$ cat src/rtl/stripe_pkg.sv
// Shared definitions for the byte-striping scheduler: alignment marker,
// scheduler state encoding and lane-index helpers.
package stripe_pkg;

    // Alignment marker sent on every enabled lane when alignment is built in
    localparam logic [7:0] K_ALIGN = 8'hBC;

    typedef enum logic [1:0] {
        IDLE  = 2'd0,
        RUN   = 2'd1,
        ALIGN = 2'd2
    } state_t;

    // Width of a lane index; a single lane still needs one bit
    function automatic int lane_idx_w(input int lanes);
        return (lanes > 1) ? $clog2(lanes) : 1;
    endfunction

    // Lowest set bit of a (zero-extended) lane mask, 0 when the mask is empty
    function automatic logic [2:0] lowest_set(input logic [7:0] mask);
        logic [2:0] idx;
        idx = 3'd0;
        for (int i = 7; i >= 0; i--) begin
            if (mask[i]) idx = 3'(i);
        end
        return idx;
    endfunction

endpackage

$ cat src/rtl/stripe_lane_scheduler_rr_next_lane.sv
// Round-robin lane picker: given the active lane mask and the current lane,
// reports the next enabled lane above it, whether the round wraps, and the
// lowest enabled lane.
module rr_next_lane #(
    parameter int LANES = 2,
    parameter int IW    = 1
) (
    input  logic [LANES-1:0] mask,
    input  logic [IW-1:0]    ptr,
    output logic [IW-1:0]    next_idx,
    output logic             wrap,
    output logic [IW-1:0]    low_idx
);

    // Scan downwards so the last hit is the lowest qualifying lane
    always_comb begin
        low_idx  = '0;
        next_idx = '0;
        wrap     = 1'b1;
        for (int i = LANES - 1; i >= 0; i--) begin
            if (mask[i]) begin
                low_idx = IW'(i);
            end
            if (mask[i] && (i > int'(ptr))) begin
                next_idx = IW'(i);
                wrap     = 1'b0;
            end
        end
        if (wrap) begin
            next_idx = low_idx;
        end
    end

endmodule

$ cat src/rtl/stripe_lane_scheduler.sv
// Byte-striping scheduler: deals one source byte per cycle round-robin over
// the enabled lanes, stalls the source on lane backpressure and only picks up
// lane-enable changes at round boundaries.
// Optional feature: define STRIPE_ALIGN_EN to insert an alignment marker on all
// enabled lanes after every ALIGN_PERIOD complete rounds.
module stripe_lane_scheduler
    import stripe_pkg::*;
#(
    parameter int LANES        = 2,
    parameter int DW           = 8,
    parameter int ALIGN_PERIOD = 16
) (
    input  logic                clk_2f,
    input  logic                reset,
    input  logic [DW-1:0]       data_in,
    input  logic                valid_in,
    output logic                ready_out,
    input  logic [LANES-1:0]    lane_en,
    input  logic [LANES-1:0]    lane_ready,
    output logic [LANES*DW-1:0] lane_data,
    output logic [LANES-1:0]    lane_valid
);

    localparam int IW = lane_idx_w(LANES);

`ifdef STRIPE_ALIGN_EN
    localparam int             RC_W   = (ALIGN_PERIOD > 1) ? $clog2(ALIGN_PERIOD) : 1;
    localparam logic [RC_W-1:0] RC_MAX = RC_W'(ALIGN_PERIOD - 1);

    logic [RC_W-1:0] round_cnt;
    logic [RC_W-1:0] round_cnt_n;
`endif

    state_t             state;
    state_t             state_n;
    logic [IW-1:0]      ptr;
    logic [IW-1:0]      ptr_n;
    logic [IW-1:0]      next_idx;
    logic [IW-1:0]      low_idx;
    logic [IW-1:0]      reload_idx;
    logic               wrap;
    logic               transfer;
    logic [LANES-1:0]   en_shadow;
    logic [LANES-1:0]   en_shadow_n;
    logic [LANES-1:0]   lane_valid_n;
    logic [LANES*DW-1:0] lane_data_n;

    rr_next_lane #(
        .LANES (LANES),
        .IW    (IW)
    ) u_rr_next_lane (
        .mask     (en_shadow),
        .ptr      (ptr),
        .next_idx (next_idx),
        .wrap     (wrap),
        .low_idx  (low_idx)
    );

    assign ready_out  = (state == RUN) && lane_ready[ptr];
    assign transfer   = valid_in && ready_out;
    assign reload_idx = IW'(lowest_set(8'(lane_en)));

    // Next-state, lane pointer, shadow mask and lane output computation
    always_comb begin
        state_n      = state;
        ptr_n        = ptr;
        en_shadow_n  = en_shadow;
        lane_data_n  = lane_data;
        lane_valid_n = '0;
`ifdef STRIPE_ALIGN_EN
        round_cnt_n  = round_cnt;
`endif
        case (state)
            IDLE: begin
                en_shadow_n = lane_en;
                ptr_n       = reload_idx;
                if (lane_en != '0) begin
                    state_n = RUN;
                end
            end
            RUN: begin
                if (transfer) begin
                    for (int i = 0; i < LANES; i++) begin
                        if (ptr == IW'(i)) begin
                            lane_data_n[i*DW +: DW] = data_in;
                            lane_valid_n[i]         = 1'b1;
                        end
                    end
                    if (!wrap) begin
                        ptr_n = next_idx;
                    end else begin
                        en_shadow_n = lane_en;
                        ptr_n       = reload_idx;
`ifdef STRIPE_ALIGN_EN
                        if (round_cnt != RC_MAX) begin
                            round_cnt_n = round_cnt + 1'b1;
                        end
`endif
                        if (lane_en == '0) begin
                            state_n = IDLE;
                        end
`ifdef STRIPE_ALIGN_EN
                        else if (round_cnt == RC_MAX) begin
                            state_n = ALIGN;
                        end
`endif
                    end
                end
            end
`ifdef STRIPE_ALIGN_EN
            ALIGN: begin
                if ((en_shadow & ~lane_ready) == '0) begin
                    for (int i = 0; i < LANES; i++) begin
                        if (en_shadow[i]) begin
                            lane_data_n[i*DW +: DW] = DW'(K_ALIGN);
                            lane_valid_n[i]         = 1'b1;
                        end
                    end
                    round_cnt_n = '0;
                    ptr_n       = low_idx;
                    state_n     = RUN;
                end
            end
`endif
            default: begin
                state_n = IDLE;
            end
        endcase
    end

    // State, pointer, shadow mask and registered lane outputs
    always_ff @(posedge clk_2f) begin
        if (!reset) begin
            state      <= IDLE;
            ptr        <= '0;
            en_shadow  <= '0;
            lane_data  <= '0;
            lane_valid <= '0;
`ifdef STRIPE_ALIGN_EN
            round_cnt  <= '0;
`endif
        end else begin
            state      <= state_n;
            ptr        <= ptr_n;
            en_shadow  <= en_shadow_n;
            lane_data  <= lane_data_n;
            lane_valid <= lane_valid_n;
`ifdef STRIPE_ALIGN_EN
            round_cnt  <= round_cnt_n;
`endif
        end
    end

endmodule

$ cat config.mk
export PLATFORM = ihp-sg13g2
export DESIGN_NAME = stripe_lane_scheduler
export DESIGN_NICKNAME = d
export VERILOG_FILES = /design/src/rtl/stripe_pkg.sv /design/src/rtl/stripe_lane_scheduler_rr_next_lane.sv /design/src/rtl/stripe_lane_scheduler.sv
export SDC_FILE = /design/constraint.sdc
export NUM_CORES = 1
export LEC_CHECK = 0
export BUFFER_PORTS_ARGS = -buffer_cell sg13g2_buf_2
export CAP_MARGIN = 20
export CORE_AREA = 25 25 91 94
export CTS_CLUSTER_DIAMETER = 40
export DETAILED_ROUTE_END_ITERATION = 16
export DIE_AREA = 0 0 116 119
export PLACE_DENSITY = 0.73
export SYNTH_ARGS = -nofsm -noshare
export SYNTH_HDL_FRONTEND = slang
export SYNTH_HIERARCHICAL = 1
export SYNTH_SLANG_ARGS = --single-unit
$ cat constraint.sdc
create_clock -name clk_2f -period 1.3 [get_ports clk_2f]
set_input_delay 0.26 -clock clk_2f [delete_from_list [all_inputs] [get_ports clk_2f]]
set_output_delay 0.26 -clock clk_2f [all_outputs]
set_load 0.02 [all_outputs]
# After elaboration in Yosys (flattened, before gate mapping)
# Index checks and enable logic that the tools add are counted.
dict set report word_totals {
  register_bits 23
  output_inout_bits 19
  wordCells 44
}
dict set report op_classes {
  n_lt_le_gt_ge 2
  eq_ne 5
  muxes 17
  bitwise 1
  reduce_logical 13
}
# operator count
set ops {}
lappend ops {{2-to-1 mux 2 bit} 6}
lappend ops {{AND reduction 3 bit} 4}
lappend ops {{2-to-1 mux 1 bit} 8}
lappend ops {{case mux 2 bit (2 select lines)} 2}
lappend ops {{inequality test 2 bit, second input constant} 3}
lappend ops {{logical NOT 2 bit} 2}
lappend ops {{AND reduction 4 bit} 1}
lappend ops {{nonzero test 2 bit} 2}
lappend ops {{logical AND 1 bit} 3}
lappend ops {{equality test 2 x 1 -> 1 bit, second input constant} 1}
lappend ops {{< comparator 1 x 2 -> 1 bit, second input constant} 1}
lappend ops {{inequality test 2 x 1 -> 1 bit, second input constant} 1}
lappend ops {{case mux 1 bit (2 select lines)} 1}
lappend ops {{AND reduction 2 bit} 1}
lappend ops {{> comparator 1 bit, first input constant} 1}
lappend ops {{inverter 1 bit} 1}

# Longest topological paths before layout
# Gate-level depths: netlist (run 1).
dict set report depth {
  depth_word 6
  ltp_mapped 5
  mapped_depth_nobuf 5
}

# By module
# Netlist (run 1), hierarchy kept.
# module instances cells_per_inst area_per_inst_um2
set by_module_without_submodules {}
lappend by_module_without_submodules {stripe_lane_scheduler 1 85 1816.2}
lappend by_module_without_submodules {rr_next_lane 1 4 45.4}

# Worst setup path after synthesis (run 1)
# No wires, ideal clock.
dict set report synth_timing {
  kind {register to register}
  from {register ptr}
  to {register lane_data[0]}
  setup_time_ps 117
  t_arrival_ps 857
  path_slack_ps 326
  stages_incl_launch_ff 5
  synth_period_minus_slack_ps 974
  path_cell_list {dfrbpq_1 nand2b_2 nor3_2 mux2_1 and2_1}
}
dict set report synth_via {
  elab_chain_cells 5
  word_cells_on_any_way 6
  cone_classes {mux (2); bitwise (1); reduce/logical (3)}
}
# element line
set synth_lines {}
lappend synth_lines {{from (decl)} stripe_lane_scheduler.sv:36} ;# logic [IW-1:0] ptr;
lappend synth_lines {{from (signal assigned)} stripe_lane_scheduler.sv:144} ;# ptr <= ptr_n;
lappend synth_lines {{2-to-1 mux 1 bit (implied by the code) (2 in a row)} stripe_lane_scheduler.sv:59} ;# assign ready_out = (state == RUN) && lane_ready[ptr];
lappend synth_lines {{logical AND 1 bit} stripe_lane_scheduler.sv:59}
lappend synth_lines {{logical AND 1 bit} stripe_lane_scheduler.sv:60} ;# assign transfer = valid_in && ready_out;
lappend synth_lines {{AND reduction 3 bit (no line) (*)} --}
lappend synth_lines {{to (signal assigned)} stripe_lane_scheduler.sv:146} ;# lane_data <= lane_data_n;
lappend synth_lines {{to (decl)} stripe_lane_scheduler.sv:20} ;# output logic [LANES*DW-1:0] lane_data,
# Every way passes the cells marked *; elsewhere a longest branch is shown, timed or not. The select of a mux whose other input is x is not followed.
# A chain may end at the register's enable or synchronous reset.

# Worst setup path in the final report (run 1)
dict set report layout_timing {
  from {register ptr}
  to {output ready_out}
}
dict set report layout_via {
  elab_chain_cells 3
}
# element line
set layout_lines {}
lappend layout_lines {{2-to-1 mux 1 bit (implied by the code) (2 in a row)} stripe_lane_scheduler.sv:59}
lappend layout_lines {{logical AND 1 bit} stripe_lane_scheduler.sv:59}
lappend layout_lines {{to (decl)} stripe_lane_scheduler.sv:17} ;# output logic ready_out,
# Every way passes these cells. The select of a mux whose other input is x is not followed.

==> results.toml, run 1 <==
[sta]
slew_viol_final = 0
clock_skew_ns = 0.00891
hold_ws_ns = 0.232
final.period_utilization_pct = 88.1
finalWorstSetupSlack_ns = 0.155
hold_viol = 0
rsz0062_at_grt = "no"
period_needed_ns = 1.15
fmax_mhz = 873
finalSetupTns_ns = 0
worst_slew_pin_slew_ns = 0.236
finalSetupViolations = 0
drv_fanout = 0
slew_headroom_pct = 90.6

[floorplan]
die_w_um = 116
ios = 34
n_tap_cell = 0
die_h_um = 119
rows = 17
start_util_pct = 44.1
die_area_mm2 = 0.0138
coreArea_mm2 = 0.00419

[drt]
ant_nets = 0
vias_per_cell = 4.67
first_pass_iters = 3
wl_per_cell_um = 23.5
wl_um = 3550
route.vias.total = 705
drc = 0
drtIter0Drc = 33

[place]
dp_hpwl_um = 2910
numPlacedInstances = 144
gp_congestion = 0.501
io_buffers = 33
pre_cts_ws_ns = 0.246
placed_area_mm2 = 0.00232

[layout]
fill_cells = 243
fin_area_mm2 = 0.00238
area_growth_pct = 28.3
instances_no_fill = 151
drive_gt1_share_pct = 29.8
layout.nets = 166
antennaDiodeCount = 0

[global_route]
grt_pass1_wl_um = 5520
gr-total-overflow = 0
grt_pass1_vias = 810
grt_max_degree = 9
grt_use_total_pct = 3.80
grt_antenna_before_repair = 0

[synth]
netlist_area_mm2 = 0.00185
postSynthAreaPerCell_um2 = 21.0
ys.warnings.count = 4
netlist_instances = 88

[setup_path]
crit_type = "reg2out"
worstSetupEndpointType = "output pin"
start_kind = "flip-flop"
worstPathRequired_ns = 1.04
cp_max_fo = 7
arrival_ns = 0.89

[clock_tree]
clk_pin_slew_ns = 0.07
cts_tree = "built"
post-cts-setup-buffer-count = 0
cts_buffers = 5
cts-root-buf = "buf_2"
holdBufCountCts = 0
clock_latency_ns = 0.20
h-tree-depth = 2
clockBufferDepth = 2
cts.sinks = 22
cts.repair.resized = 0

[pwr]
power_density_mw_per_mm2 = 532
peakVddDrop_v = 0.00179
power_leakage_nw = 122

[flow_run]
drv_cap = 0

[outcome]
outcome = "complete, no violations"

[min_path]
min_path_type = "in2reg"
critical path, cell delays in order, from the launching register on:
cell and delay [ns]:
dfrbpq_1 0.28, mux2_2 0.23, and2_1 0.08, buf_2 0.09
routing by layer:
layer   GRT usage [%]  up-vias  routed length [µm]
Metal1              -      412                   -
Metal2           10.1      287                2060
Metal3           5.69        6                1470
Metal4              0        0                  18
Metal5              0        -                   0
state kept, by name (all words and copies together) (netlist names):
name / flops
en_shadow: 2
ptr: 1
lane_valid: 2
lane_data: 16
state: 1
final cells by class:
class,count,area [µm²],share of cell area [%]
multi-input cells,59,722,30.4
flip-flops and latches,22,1080,45.4
tie cells,22,160,6.72
inverters,3,21.8,0.917
clock buffers,5,45.4,1.91
clock inverters,2,10.9,0.458
repair buffers,38,337,14.2
layout by cell type (no fill, tap or decap):
cell type   n
buf_2      39
dfrbpq_1   22
tiehi      22
and2_1     19
mux2_1     17
inv_1       4
buf_1       4
nand2_1     3
nand3_1     3
mux2_2      2
a21oi_1     2
o21ai_1     2
nor2b_1     2
nand2b_1    2
nor2_1      2
nand4_1     1
nand2b_2    1
nor3_2      1
nor3_1      1
inv_4       1
a21oi_2     1
path summary, 6_finish.rpt:
path	startpoint	to	slack (ns)	cells after the start
setup / recovery	ptr	ready_out	0.15	3
hold / removal	lane_ready[1]	lane_valid[1]	0.23	3
hold reg to reg	en_shadow[0]	en_shadow[0]	0.33	2
setup reg to reg	ptr	lane_data[7]	0.28	5
report_power, final:
part / internal, mW / switching [mW] / total, mW
Combinational: 0.0482 / 0.0492 / 0.0975
Sequential: 0.929 / 0.00923 / 0.938
Clock: 0.0817 / 0.145 / 0.227
stage by stage:
| step | utilization (%) | total power, mW |
|---|---|---|
| after CTS | 56.6 | 1.27 |
| after detailed placement | 55.3 | 1.05 |
| final | 56.6 | 1.26 |
| after global placement | 55.3 | 1.05 |
| after floorplan | - | 1.01 |
| after global routing | 56.6 | 1.31 |
(Power assumes the default switching activity.)
==> run 2, diff against run 1 <==
CORE_AREA = 25 25 88 91   (was 25 25 91 94)
DIE_AREA = 0 0 113 116   (was 0 0 116 119)
PLACE_DENSITY = 0.78   (was 0.73)
==> results.toml, run 2 (synthesis gave the netlist of run 1 again) <==
[outcome]
outcome = "complete, no violations"

[layout]
final_cell_mix = "buf_2, dfrbpq_1, tiehi, and2_1, mux2_1"
drive_gt1_share_pct = 29.8
largest-register = "lane_data"
antennaDiodeCount = 0
area_growth_pct = 28.3
fill_cells = 219
layout_commonest_cell = "buf_2"
layout.nets = 166
top_regs = "lane_data x16, en_shadow x2, lane_valid x2"
largest_reg_flops = 16

[sta]
final.period_utilization_pct = 86.1
finalSetupTns_ns = 0
finalSetupViolations = 0
slew_headroom_pct = 90.4
period_needed_ns = 1.12
drv_fanout = 0
hold_ws_ns = 0.236
hold_viol = 0
slew_viol_final = 0
fmax_mhz = 894
worst_slew_pin_slew_ns = 0.242
rsz0062_at_grt = "no"
clock_skew_ns = 0.00729

[drt]
route.metal3.wl_um = 1280
drtIter0Drc = 28
route.vias.total = 716
drc = 0
vias_per_cell = 4.74
wl_metal4_um = 10
wl_per_cell_um = 22.2
ant_nets = 0
wl_metal2_um = 2070
wl_um = 3360
first_pass_iters = 4

[global_route]
grt_use_total_pct = 3.77
grt_pass1_wl_um = 5140
gr-total-overflow = 0
grt_max_degree = 9
grt_pass1_vias = 728
grt_antenna_before_repair = 0

[pwr]
power_leakage_nw = 113
power_report.internal_total_mw = 1.06
p_seq_share_pct = 74.7
power_density_mw_per_mm2 = 529
peakVddDrop_v = 0.00330
p_switching_uw = 197
p_clk_share_pct = 17.5
p_sw_share_pct = 15.7
combPwrFrac_pct = 7.8

[clock_tree]
cts.sinks = 22
clk_pin_slew_ns = 0.06
cts_buffers = 5
clockBufferDepth = 2
clock_latency_ns = 0.19
post-cts-setup-buffer-count = 0
cts-root-buf = "buf_2"
cts.repair.resized = 0
holdBufCountCts = 0
h-tree-depth = 2
cts_tree = "built"

[setup_path]
worstSetupEndpointType = "output pin"
cp_cell_sequence = "mux2_2 > and2_1 > buf_2"
start_kind = "flip-flop"
cpPeakStageDelay_ns = 0.27
arrival_ns = 0.86
worstPathRequired_ns = 1.04
cp_max_fo = 7
cp_top_family = "flip-flops"
crit_slowest_cell = "dfrbpq_1"
crit_buf_inv = 1
crit_type = "reg2out"

[floorplan]
die_h_um = 116
n_tap_cell = 0
ios = 34
die_area_mm2 = 0.0131
die_w_um = 113
start_util_pct = 46.2
coreArea_mm2 = 0.00401
rows = 17

[place]
dp_hpwl_um = 2780
gp_congestion = 0.490
io_buffers = 33

[flow_run]
drv_cap = 0

[min_path]
min_path_type = "in2reg"
run 2: cell counts in the layout (fill, tap and decap cells not counted):
Identical to the previous run, type by type.
run 2: cell type report:
cell class / instances / area, µm² / share of cell area (%)
multi-input combinational: 59 / 722 / 30.4
clock inverter: 2 / 10.9 / 0.458
tie: 22 / 160 / 6.72
inverter: 3 / 21.8 / 0.917
clock buffer: 5 / 45.4 / 1.91
sequential: 22 / 1080 / 45.4
timing repair buffer: 38 / 337 / 14.2
run 2: routing by layer:
metal   vias up  share of wire [%]  GRT usage (%)
Metal1      412                  -              -
Metal5        -                  0              0
Metal4        0               0.30              0
Metal2      298                 62           10.6
Metal3        6                 38           5.01
run 2: worst min-delay path: cells and delay by family:
kind | cells | cell delay [ns]
buffers and inverters | 1 | 0.07
AND/OR/NAND/NOR | 2 | 0.07
run 2: final timing paths:
| kind | start | end | slack, ns | depth (start not counted) |
|---|---|---|---|---|
| hold reg to reg | en_shadow[0] | en_shadow[0] | 0.32 | 2 |
| setup reg to reg | ptr | en_shadow[0] | 0.31 | 4 |
| setup / recovery | ptr | ready_out | 0.18 | 3 |
| hold / removal | lane_ready[0] | lane_valid[0] | 0.24 | 3 |
run 2: power by group through the flow:
stage	logic (mW)	registers [mW]	clock network, mW
after global placement	0.0939	0.955	0
after CTS	0.0972	0.938	0.228
after detailed placement	0.0967	0.955	0
final	0.0974	0.938	0.220
after global routing	0.108	0.936	0.257
after floorplan	0.0537	0.959	0
run 2: stage by stage:
stage	cells	area, µm²	setup WS (ns)	power (mW)	utilization [%]
6_report	151	2380	0.181	1.26	59.2
5_1_grt	151	2380	0.122	1.30	59.2
4_1_cts	151	2380	0.171	1.26	59.2
3_5_place_dp	144	2320	0.257	1.05	57.8
3_3_place_gp	144	2320	0.269	1.05	57.8
2_1_floorplan	109	2000	0.326	1.01	-
